**src/rtl/rs_issue_arbiter.sv**
```systemverilog
// Round-robin issue arbiter from the reservation station to ALUs, multiplier and memory unit.
// Grants are combinational; only the scan pointer and multiplier occupancy are stored.
module rs_issue_arbiter #(
   parameter int NUM_REQ   = 8,
   parameter int NUM_ALU   = 2,
   parameter int MULT_LAT  = 4,
   parameter int NUM_ISSUE = 3,
   localparam int IW = $clog2(NUM_REQ),
   localparam int CW = $clog2(MULT_LAT) + 1
) (
   input  logic                  clock,
   input  logic                  reset,
   input  logic [NUM_REQ-1:0]    req_valid,
   input  logic [2*NUM_REQ-1:0]  req_type,
   input  logic                  mem_ready,
   input  logic                  squash,
   output logic [NUM_REQ-1:0]    grant,
   output logic [NUM_ALU-1:0]    alu_go,
   output logic [NUM_ALU*IW-1:0] alu_idx,
   output logic                  mult_go,
   output logic [IW-1:0]         mult_idx,
   output logic                  mem_go,
   output logic [IW-1:0]         mem_idx,
   output logic                  mult_busy,
   output logic                  mult_done
);

   logic [IW-1:0] rr_ptr;
   logic [CW-1:0] mult_cnt;
   logic [IW-1:0] idx;
   logic [IW-1:0] last;
   logic [1:0]    typ;
   logic          any;
   logic          placed;
   logic          active;
   int            ngr;

   assign active = reset && !squash;

   always_comb begin
      grant    = '0;
      alu_go   = '0;
      alu_idx  = '0;
      mult_go  = 1'b0;
      mult_idx = '0;
      mem_go   = 1'b0;
      mem_idx  = '0;
      idx      = '0;
      typ      = '0;
      last     = '0;
      any      = 1'b0;
      placed   = 1'b0;
      ngr      = 0;
      for (int i = 0; i < NUM_REQ; i++) begin
         idx = rr_ptr + IW'(i);
         typ = req_type[{idx, 1'b0} +: 2];
         if (active && req_valid[idx] && ngr < NUM_ISSUE) begin
            unique case (typ)
               2'b00: begin
                  placed = 1'b0;
                  for (int k = 0; k < NUM_ALU; k++) begin
                     if (!placed && !alu_go[k]) begin
                        alu_go[k]             = 1'b1;
                        alu_idx[k*IW +: IW]   = idx;
                        placed                = 1'b1;
                     end
                  end
                  if (placed) begin
                     grant[idx] = 1'b1;
                     last       = idx;
                     any        = 1'b1;
                     ngr        = ngr + 1;
                  end
               end
               2'b01: begin
                  if (mult_cnt == '0 && !mult_go) begin
                     mult_go    = 1'b1;
                     mult_idx   = idx;
                     grant[idx] = 1'b1;
                     last       = idx;
                     any        = 1'b1;
                     ngr        = ngr + 1;
                  end
               end
               2'b10: begin
                  if (mem_ready && !mem_go) begin
                     mem_go     = 1'b1;
                     mem_idx    = idx;
                     grant[idx] = 1'b1;
                     last       = idx;
                     any        = 1'b1;
                     ngr        = ngr + 1;
                  end
               end
               default: ;
            endcase
         end
      end
   end

   assign mult_busy = reset && (mult_cnt != '0);
   assign mult_done = active && (mult_cnt == CW'(1));

   // Squash abandons any in-flight multiply and restarts the scan at entry 0.
   always_ff @(posedge clock or negedge reset) begin
      if (!reset) begin
         rr_ptr   <= '0;
         mult_cnt <= '0;
      end else if (squash) begin
         rr_ptr   <= '0;
         mult_cnt <= '0;
      end else begin
         if (any)
            rr_ptr <= last + 1'b1;
         if (mult_go)
            mult_cnt <= CW'(MULT_LAT - 1);
         else if (mult_cnt != '0)
            mult_cnt <= mult_cnt - 1'b1;
      end
   end

endmodule

```
**config.mk**
```make
export PLATFORM = ihp-sg13g2
export DESIGN_NAME = rs_issue_arbiter
export DESIGN_NICKNAME = d
export VERILOG_FILES = /design/src/rtl/rs_issue_arbiter.sv
export SDC_FILE = /design/constraint.sdc
export NUM_CORES = 1
export LEC_CHECK = 0
export CAP_MARGIN = 20
export CORE_UTILIZATION = 60
export CTS_BUF_LIST = sg13g2_buf_4 sg13g2_buf_8 sg13g2_buf_16
export DETAILED_ROUTE_END_ITERATION = 10
export DONT_BUFFER_PORTS = 1
export HOLD_SLACK_MARGIN = 0.02
export PLACE_DENSITY = 0.85
export SLEW_MARGIN = 20
export SYNTH_ARGS = -nofsm -noshare
export SYNTH_HDL_FRONTEND = slang
export SYNTH_SLANG_ARGS = --single-unit
export TNS_END_PERCENT = 1
```
**constraint.sdc**
```tcl
create_clock -name clock -period 5.15 [get_ports clock]
set_clock_uncertainty 0.2 [all_clocks]
set_input_delay 0.2575 -clock clock [delete_from_list [all_inputs] [get_ports clock]]
set_output_delay 0.2575 -clock clock [all_outputs]
set_load 0.02 [all_outputs]
```
# After elaboration in Yosys (flattened, before gate mapping)
# Index checks and enable logic that the tools add are counted.
[classes]
n_div = 0
eq_ne = 17
bitwise = 7
n_addsub = 15
n_reduce_logical = 85
n_shift = 8
order_cmp = 23
mux = 374
n_mul = 0
[ops]
columns = ["op", "count"]
rows = [
  ["$mux W32", 25],
  ["$pmux W32 S3", 6],
  ["$mux W3", 98],
  ["$mux W8", 31],
  ["$lt A32 B3 Y1 const B", 7],
  ["$add A32 B2 Y32 const B", 6],
  ["$pmux W8 S3", 8],
  ["$mux W1", 145],
  ["$shiftx A16 B5 Y2", 8],
  ["$mux W6", 14],
  ["$pmux W3 S3", 8],
  ["$or A8 B8 Y8", 7],
  ["$logic_and A1 B1 Y1", 46],
  ["$lt A3 B4 Y1 const B", 8],
  ["$mux W2", 14],
  ["$logic_not A1 Y1", 27],
  ["$pmux W1 S3", 9],
  ["$bmux W1 S3", 8],
  ["$demux W1 S3", 8],
  ["$ge A3 B1 Y1 const B", 8],
  ["$eq A2 B1 Y1 const B", 8],
  ["$eq A2 B2 Y1 const B", 8],
  ["$logic_not A2 Y1", 8],
  ["$add A3 B3 Y3 const B", 4],
  ["other kinds (7)", 10],
]
[totals]
rom_bits = 0
latch_bits = 0
elab_cells = 531
mem_count = 0
inputBits = 28
output_inout_bits = 26
mem_bits_rw = 0
regBits = 6

# Logic depth before layout (Yosys ltp)
# Gate-level depths: netlist of run 1.
[depth]
depth_word = 79
depth_mapped = 30
mapped_depth_nobuf = 18

# Worst setup path before layout of run 1
# No wires, ideal clock.
[synth_path]
path_type = "reg-to-output"
startpoint = "reg rr_ptr[1]"
endpoint = "out alu_idx[1]"
t_arrival_ns = 3.410
stages_incl_launch_ff = 30
setup_slack_ns = 1.283
path_buffers = 11
path_cell_list = "dfrbpq_1 -> buf_8 -> buf_16 -> buf_4 -> mux2_1 -> mux4_1 -> a21o_1 -> a21oi_1 -> buf_2 -> nor3_1 -> a21o_1 -> buf_2 -> a22oi_1 -> buf_4 -> mux2_1 -> buf_2 -> and2_1 -> buf_2 -> a221oi_1 -> buf_2 -> or3_1 -> and4_1 -> buf_2 -> a221oi_1 -> or2_1 -> buf_2 -> or3_1 -> and2_1 -> a221oi_1 -> a21o_1"
[synth_via]
elab_chain_cells = 49
word_cells_on_any_way = 261
cone_classes = "13 x add/sub; 7 x order compare; 14 x eq/ne; 8 x shift; 157 x mux; 62 x reduce/logical"
[synth_rtl]
columns = ["item", "line", "rtl"]
rows = [
  ["start, declared", "28", "logic [IW-1:0] rr_ptr;"],
  ["start signal, assigned", "114", "rr_ptr <= last + 1'b1;"],
  ["branches (longest 48 deep; another with $add A32 B2 Y32)", "-", ""],
  ["$mux W6 *", "57", "if (active && req_valid[idx] && ngr < NUM_ISSUE) begin"],
  ["end, declared", "19", "output logic [NUM_ALU*IW-1:0] alu_idx,"],
]
# Mark *: on every way between the ends. The select of a mux whose other input is x is not followed.

# Final worst setup path of run 1
# Same ends and word-level chain as after synthesis.

==> results of run 1 <==
flip-flops by register name (all words and copies together), names as in the netlist:
register / cells
mult_cnt: 3
rr_ptr: 3
synth_stat cells:
library cell / count / area (sq um)
nand4_1: 20 / 218
a221oi_1: 33 / 479
xor2_1: 1 / 14.5
nor3_2: 1 / 16.3
or2_1: 15 / 136
nor4_2: 1 / 21.8
buf_4: 11 / 160
nand2_2: 4 / 43.5
a22oi_1: 23 / 250
buf_2: 21 / 191
nor2b_2: 3 / 38.1
mux4_1: 23 / 876
nand3b_1: 7 / 88.9
or4_1: 2 / 29.0
a21oi_1: 45 / 408
and4_1: 17 / 247
and3_1: 13 / 165
nor2_2: 3 / 32.7
a21o_2: 1 / 14.5
o21ai_1: 67 / 608
nor2_1: 62 / 450
buf_1: 40 / 290
buf_16: 1 / 45.4
nand2_1: 90 / 653
inv_1: 23 / 125
a21oi_2: 4 / 58.1
buf_8: 5 / 118
mux2_1: 45 / 816
nor3_1: 26 / 236
and2_1: 37 / 336
a21o_1: 27 / 343
nand2b_1: 17 / 154
or3_1: 6 / 76.2
nor4_1: 10 / 109
nor2b_1: 20 / 181
dfrbpq_1: 6 / 294
xnor2_1: 7 / 102
nand3_1: 37 / 336
worst min path at each step:
stage	slack, ns	startpoint	to	cells past startpoint
final	0.03	squash	rr_ptr[0]	2
after global routing	0.04	squash	rr_ptr[0]	2
after CTS	0.03	squash	rr_ptr[0]	2
after detailed placement	0.09	mult_cnt[2]	mult_cnt[2]	2
after global placement	0.08	mult_cnt[2]	mult_cnt[2]	2
after floorplan	0.06	mult_cnt[2]	mult_cnt[2]	2
cell type report:
class / count / area, sq um / share of cell area
multi-input combinational: 667 / 7540 / 0.878
timing repair buffer: 76 / 586 / 0.0682
sequential: 6 / 294 / 0.0342
inverter: 23 / 125 / 0.0146
clock buffer: 3 / 43.5 / 0.00507
metrics by stage:
stage	cell area, sq um	util	hold slack (ns)
detailed placement	8350	0.592	0.0914
finish	8590	0.608	0.0289
global placement	8350	0.592	0.0758
global route	8590	0.608	0.0368
CTS	8430	0.597	0.0349
floorplan	8760	-	0.0622
cells by family (layout without fill, tap and decap cells):
family / after synthesis / in the layout
and+or+nand+nor: 391 / 391
AOI/OAI and AO/OA: 200 / 200
buffers and inverters: 101 / 102
muxes: 68 / 68
xor gates and xnor gates: 8 / 8
DFF: 6 / 6
power groups by stage:
stage	registers (mW)	clock network, mW	logic (mW)
after floorplan	0.0976	0	1.84
after detailed placement	0.114	0	2.20
after CTS	0.113	0.0323	2.21
after global placement	0.113	0	2.13
after global routing	0.116	0.0339	2.52
final	0.114	0.0324	2.37
what timing repair did:
item                                    CTS  global route
hold endpoints to repair                  7             0
hold buffers                              2             0
setup buffers                             0            20
endpoints found under the setup margin    0            14
resized for setup                         0             2
per-layer routing:
metal,vias up,GRT usage,part of all wire
Metal5,-,0,0.0059
Metal4,37,0.0194,0.16
Metal3,695,0.208,0.43
Metal2,2907,0.326,0.41
Metal1,2861,-,-
layout by cell type (no fill, tap or decap), drive strengths merged:
master	n
nand2	94
buf	77
o21ai	67
nor2	65
a21oi	49
mux2	45
and2	37
nand3	37
a221oi	33
a21o	28
nor3	27
inv	23
mux4	23
a22oi	23
nor2b	23
nand4	20
nand2b	17
and4	17
or2	15
and3	13
nor4	11
xnor2	7
nand3b	7
or3	6
dfrbpq	6
or4	2
dlygate4sd3	2
xor2	1
==> metrics.md, run 1 <==
| Metric | Value |
|---|---|
| Status | completed |
| Post-Place Cells | 750 |
| R2r startpoint | rr_ptr[1] |
| Fillers | 783 |
| Crit Path Max Fanout | 8 |
| Synth Instances | 774 |
| Combinational family with the most area after synthesis | simple AND/OR/NAND/NOR gates |
| Critical Path End Type | primary output |
| Cell-by-cell trace of the critical path | buf_1 -> buf_1 -> mux4_1 -> nor2b_2 -> mux2_1 -> o21ai_1 -> a21oi_1 -> nand3_1 -> buf_1 -> a221oi_1 -> nand2_1 -> nor2b_1 -> a221oi_1 -> or3_1 -> and4_1 -> a221oi_1 -> or2_1 -> or3_1 -> and2_1 -> a221oi_1 -> a21o_1 |
| First-pass GRT wire length | 38.3 mm |
| Critical Path Source | rr_ptr[1] |
| Sw Ratio | 0.596 |
| Clk network pwr share | 0.013 |
| CTS Buf Count | 3 |
| Clk root buf | buf_4 |
| Buffers & Inverters on Critical Path | 3 |
| Complex-gate fraction of the synthesized area | 0.247 |
| Worst setup margin | 0.208 ns |
| Overall Global Routing Usage | 0.135 |
| Via Count | 6,500 |
| Final hold violation count | 0 |
| Initial antenna violation count | 0 |
| Gate power share | 0.942 |
| Post-Route WL | 25.1 mm |
| RSZ-0062 raised after global routing | yes |
| Post-DP HPWL | 21.2 mm |
| Fin crit period | 4.94 ns |
| Critical-path top delay cell | a221oi_1 |
| CP most frequent cell | a221oi_1 |
| HP Class | in2reg |
| DR pass1 iterations | 5 |
| Fmax | 202 MHz |
| Sequential share of power | 0.045 |
| Worst setup path endpoint | alu_idx[1] |
| Slew HR | 0.815 |
| Initial DRC count | 804 |
| PortBufs | 0 |
| Worst setup SP type | flop |
| Post-synthesis simple-gate area fraction | 0.407 |
| #FFs+latches synth | 6 |
| Final slew viol count | 0 |
| CTS clock-pin slew for the worst setup and hold paths | 0.03 ns |
| Final Net Count | 805 |
| Share of cells above drive strength 1 | 0.0387 |
| Max Cap Violations | 0 |
| P_int | 1.02 mW |
| R2R cell count | 20 |
| CP Depth | 21 |
| Worst EP arrival | 4.48 ns |
| Worst slack at placement | 0.376 ns |
| Sequential share of the synthesized area | 0.0336 |
| N_diodes | 0 |
| Area added between synthesis and finish | -1.95% |
| Psw | 1.50 mW |
| CP required | 4.69 ns |
| Die H | 156 um |
| FF-to-FF setup slack | 0.48 ns |
| Grt ovf | 0 |
| Maximum vdd drop | 0.00488 V |
| WL/cell | 32.4 um |
| Synth Net Count | 802 |
| Width of the die | 156 um |
| Via density | 8.39 |
| PD cells | 293 mW/mm^2 |
| Top delay family on crit path | simple AND/OR/NAND/NOR gates |
| Routability cong. | 0.616 |
| Total power draw | 2.51 mW |
| Largest net degree at the start of global routing | 9 |
| Max incr delay on CP | 0.40 ns |
| Row count | 31 |
| Synth warn | 1 |
| Non-filler cells, final | 775 |
| Synth cell types | 38 |
| DR WL Metal3 | 10.9 mm |
| Core Area | 0.0141 sq mm |
| Die Area | 0.0243 sq mm |
| TritonCTS clock tree | built |
| I/O pins | 54 |
| Slew of the pin with the lowest slew margin | 0.464 ns |
| Part of the cycle the worst path needs | 0.960 |
| DRC viols | 0 |
| CP Class | reg2out |
| Final ANT Viol Nets | 0 |
| Vias in the first global route | 5,647 |
| Worst skew pair latency | 0.16 ns |
| CTS max path bufs | 2 |
| Synth Area per Inst | 11.3 sq um |
| Cell area after synthesis | 0.00876 sq mm |
| Critical R2R Capture | rr_ptr[1] |
| Clock sink total | 6 |
| Final TNS setup | 0 ns |
| Starting Density | 0.620 |
| WL Metal4 | 3.89 mm |
| Metal2 WL | 10.2 mm |
| H-tree depth | 1 |
| Max-fanout violation count | 0 |
| Tap cells | 0 |
| # setup viols final | 0 |
| Xor-xnor portion of the synthesized cell area | 0.0133 |
| Mux contribution to synthesized area | 0.193 |
| Static Leak | 386 nW |
No activity file was read; power rests on OpenSTA's default activity.
==> run 2, diff against run 1 <==
==> constraint.sdc (replaced) <==
create_clock -name clock -period 6 [get_ports clock]
set_clock_uncertainty 0.2 [all_clocks]
set_input_delay 0.3 -clock clock [delete_from_list [all_inputs] [get_ports clock]]
set_output_delay 0.3 -clock clock [all_outputs]
set_load 0.02 [all_outputs]
==> run 2 against run 1 <==
  * Total power down 17%
  * Cell area down 2.5%
  * Critical path depth up 3
==> metrics.md, run 2 (same netlist as run 1, synthesis figures left out) <==
| Metric | Value |
|---|---|
| Status | completed |
| Overall Global Routing Usage | 0.131 (-0.00330) |
| Highest Signal Layer | Metal5 |
| Final Util | 0.593 (-0.0149) |
| Initial antenna violation count | 0 (unchanged) |
| P_int | 827 uW (-19%) |
| DRC viols | 0 (unchanged) |
| # setup viols final | 0 (unchanged) |
| Post-DP HPWL | 20.7 mm (-2.3%) |
| DR pass1 iterations | 5 (unchanged) |
| Via density | 8.49 (+1.3%) |
| Slew of the pin with the lowest slew margin | 0.469 ns (+0.00489 ns) |
| PortBufs | 0 (unchanged) |
| CTS max path bufs | 2 (unchanged) |
| Final slew viol count | 0 (unchanged) |
| N_diodes | 0 (unchanged) |
| Top flop regs | mult_cnt x3, rr_ptr x3 |
| Static Leak | 393 nW (+1.8%) |
| Max Cap Violations | 0 (unchanged) |
| Critical Path End Type | primary output |
| Clk network pwr share | 0.013 (about the same) |
| Most frequent cells in the layout | nand2_1, o21ai_1, nor2_1, buf_1 |
| Fin Hold WS | 0.0390 ns (+0.0101 ns) |
| DR WL Metal3 | 10.7 mm (-1.3%) |
| Vias in the first global route | 5,569 (-1.4%) |
| Die H | 156 um (unchanged) |
| Final ANT Viol Nets | 0 (unchanged) |
| Final TNS setup | 0 ns (unchanged) |
| WL Metal4 | 3.45 mm (-11%) |
| Crit Path Max Fanout | 8 (unchanged) |
| CTS clock-pin slew for the worst setup and hold paths | 0.03 ns (about the same) |
| Grt ovf | 0 (unchanged) |
| CP Class | reg2out |
| WL/cell | 32.4 um (+0.21%) |
| Post-Place Cells | 746 (-0.53%) |
| Die Area | 0.0243 sq mm (unchanged) |
| RSZ-0062 raised after global routing | no |
| PD cells | 248 mW/mm^2 (-15%) |
| CTS Buf Count | 3 (unchanged) |
| Tap cells | 0 (unchanged) |
| Fmax | 185 MHz |
| Max-fanout violation count | 0 (unchanged) |
| Largest net degree at the start of global routing | 10 (+1) |
| Final Net Count | 780 (-3.1%) |
| Psw | 1.25 mW (-17%) |
| Core Area | 0.0141 sq mm (unchanged) |
| Gate power share | 0.942 (about the same) |
| Initial DRC count | 678 (-16%) |
| Sequential share of power | 0.045 (about the same) |
| CP required | 5.50 ns (+0.81 ns) |
| Final hold violation count | 0 (unchanged) |
| Via Count | 6,370 (-2.0%) |
| Post-Route WL | 24.3 mm (-3.0%) |
| Worst skew pair latency | 0.15 ns (about the same) |
| Non-filler cells, final | 750 (-3.2%) |
| Routability cong. | 0.625 (+1.5%) |
| Worst EP arrival | 4.91 ns (+0.43 ns) |
| Clk root buf | buf_4 |
| Metal2 WL | 9.80 mm (-3.7%) |
| Slew HR | 0.813 (-0.00195) |
| TritonCTS clock tree | built |
| Area added between synthesis and finish | -4.35% |
| Clock sink total | 6 (unchanged) |
| Share of cells above drive strength 1 | 0.0267 (-0.0120) |
| Worst setup SP type | flop |
| Fin crit period | 5.41 ns |
| Most common cell after layout, fill and taps aside | nand2_1 |
| I/O pins | 54 (unchanged) |
| Part of the cycle the worst path needs | 0.902 |
| Width of the die | 156 um (unchanged) |
| Row count | 31 (unchanged) |
| Fillers | 810 (+3.4%) |
| Starting Density | 0.620 (unchanged) |
| HP Class | in2async |
| Sw Ratio | 0.602 (+0.00590) |
| Maximum vdd drop | 0.00433 V (-11%) |
| H-tree depth | 1 (unchanged) |
| First-pass GRT wire length | 37.4 mm (-2.4%) |
[run 2: cell count changes in the layout (fill, tap and decap cells not counted), sizes merged]
cell	before	now
dlygate4sd3	2	1
buf	77	53
[run 2: metrics by stage]
| step | setup slack, ns | area (sq um) | total power [mW] |
|---|---|---|---|
| floorplan | 2.09 | 8760 | 1.67 |
| detailed placement | 0.937 | 8320 | 1.97 |
| CTS | 0.750 | 8380 | 2.00 |
| global route | 0.264 | 8380 | 2.21 |
| finish | 0.590 | 8380 | 2.08 |
| global placement | 1.18 | 8320 | 1.91 |
[run 2: final timing paths]
path | startpoint | end | slack, ns | depth (start not counted)
min in group clock | squash | rr_ptr[0] | 0.07 | 2
max | rr_ptr[0] | grant[1] | 0.59 | 24
min | reset | rr_ptr[2] | 0.04 | 0
max reg2reg | rr_ptr[1] | rr_ptr[1] | 0.89 | 23
max in group asynchronous | reset | mult_cnt[1] | 5.54 | 0
min reg2reg | mult_cnt[2] | mult_cnt[2] | 0.11 | 2
[run 2: critical path, stage by stage, from the launching register on]
cell and delay (ns):
dfrbpq_1 0.20, buf_1 0.18, buf_1 0.22, nand2_2 0.18, xnor2_1 0.21, buf_1 0.21
nand4_1 0.24, nand2_1 0.20, a21oi_1 0.16, nand3_1 0.16, buf_1 0.18, a22oi_1 0.24
o21ai_1 0.32, buf_1 0.23, and4_1 0.24, nor2_2 0.10, o21ai_1 0.10, and4_1 0.24
a221oi_1 0.15, nor2_2 0.12, buf_1 0.18, nand2_2 0.11, o21ai_1 0.23, nand2_1 0.11
o21ai_1 0.23
[run 2: cell type report]
type	count	area (sq um)	area share
timing repair buffer	51	379	0.0453
sequential	6	294	0.0351
clock buffer	3	43.5	0.00520
multi-input combinational	667	7540	0.900
inverter	23	125	0.0149
[run 2: power groups by stage]
stage          clock network, mW  logic [mW]  registers, mW
3_3_place_gp                   0        1.82         0.0925
6_report                  0.0273        1.96         0.0933
4_1_cts                   0.0272        1.88         0.0931
5_1_grt                   0.0288        2.09         0.0953
3_5_place_dp                   0        1.88         0.0938
2_1_floorplan                  0        1.58         0.0838
[run 2: repair_timing]
action | 4_1_cts | 5_1_grt
hold buffers | 1 | 0
setup endpoints to repair | 0 | 0
setup buffers | 0 | 0
gates resized for setup | 0 | 0
endpoints found under the hold margin | 1 | 0
[run 2: per-layer routing]
layer   vias to the layer above  track usage
Metal5                        -      0.00118
Metal4                       53       0.0107
Metal3                      648        0.207
Metal2                     2858        0.320
Metal1                     2811            -
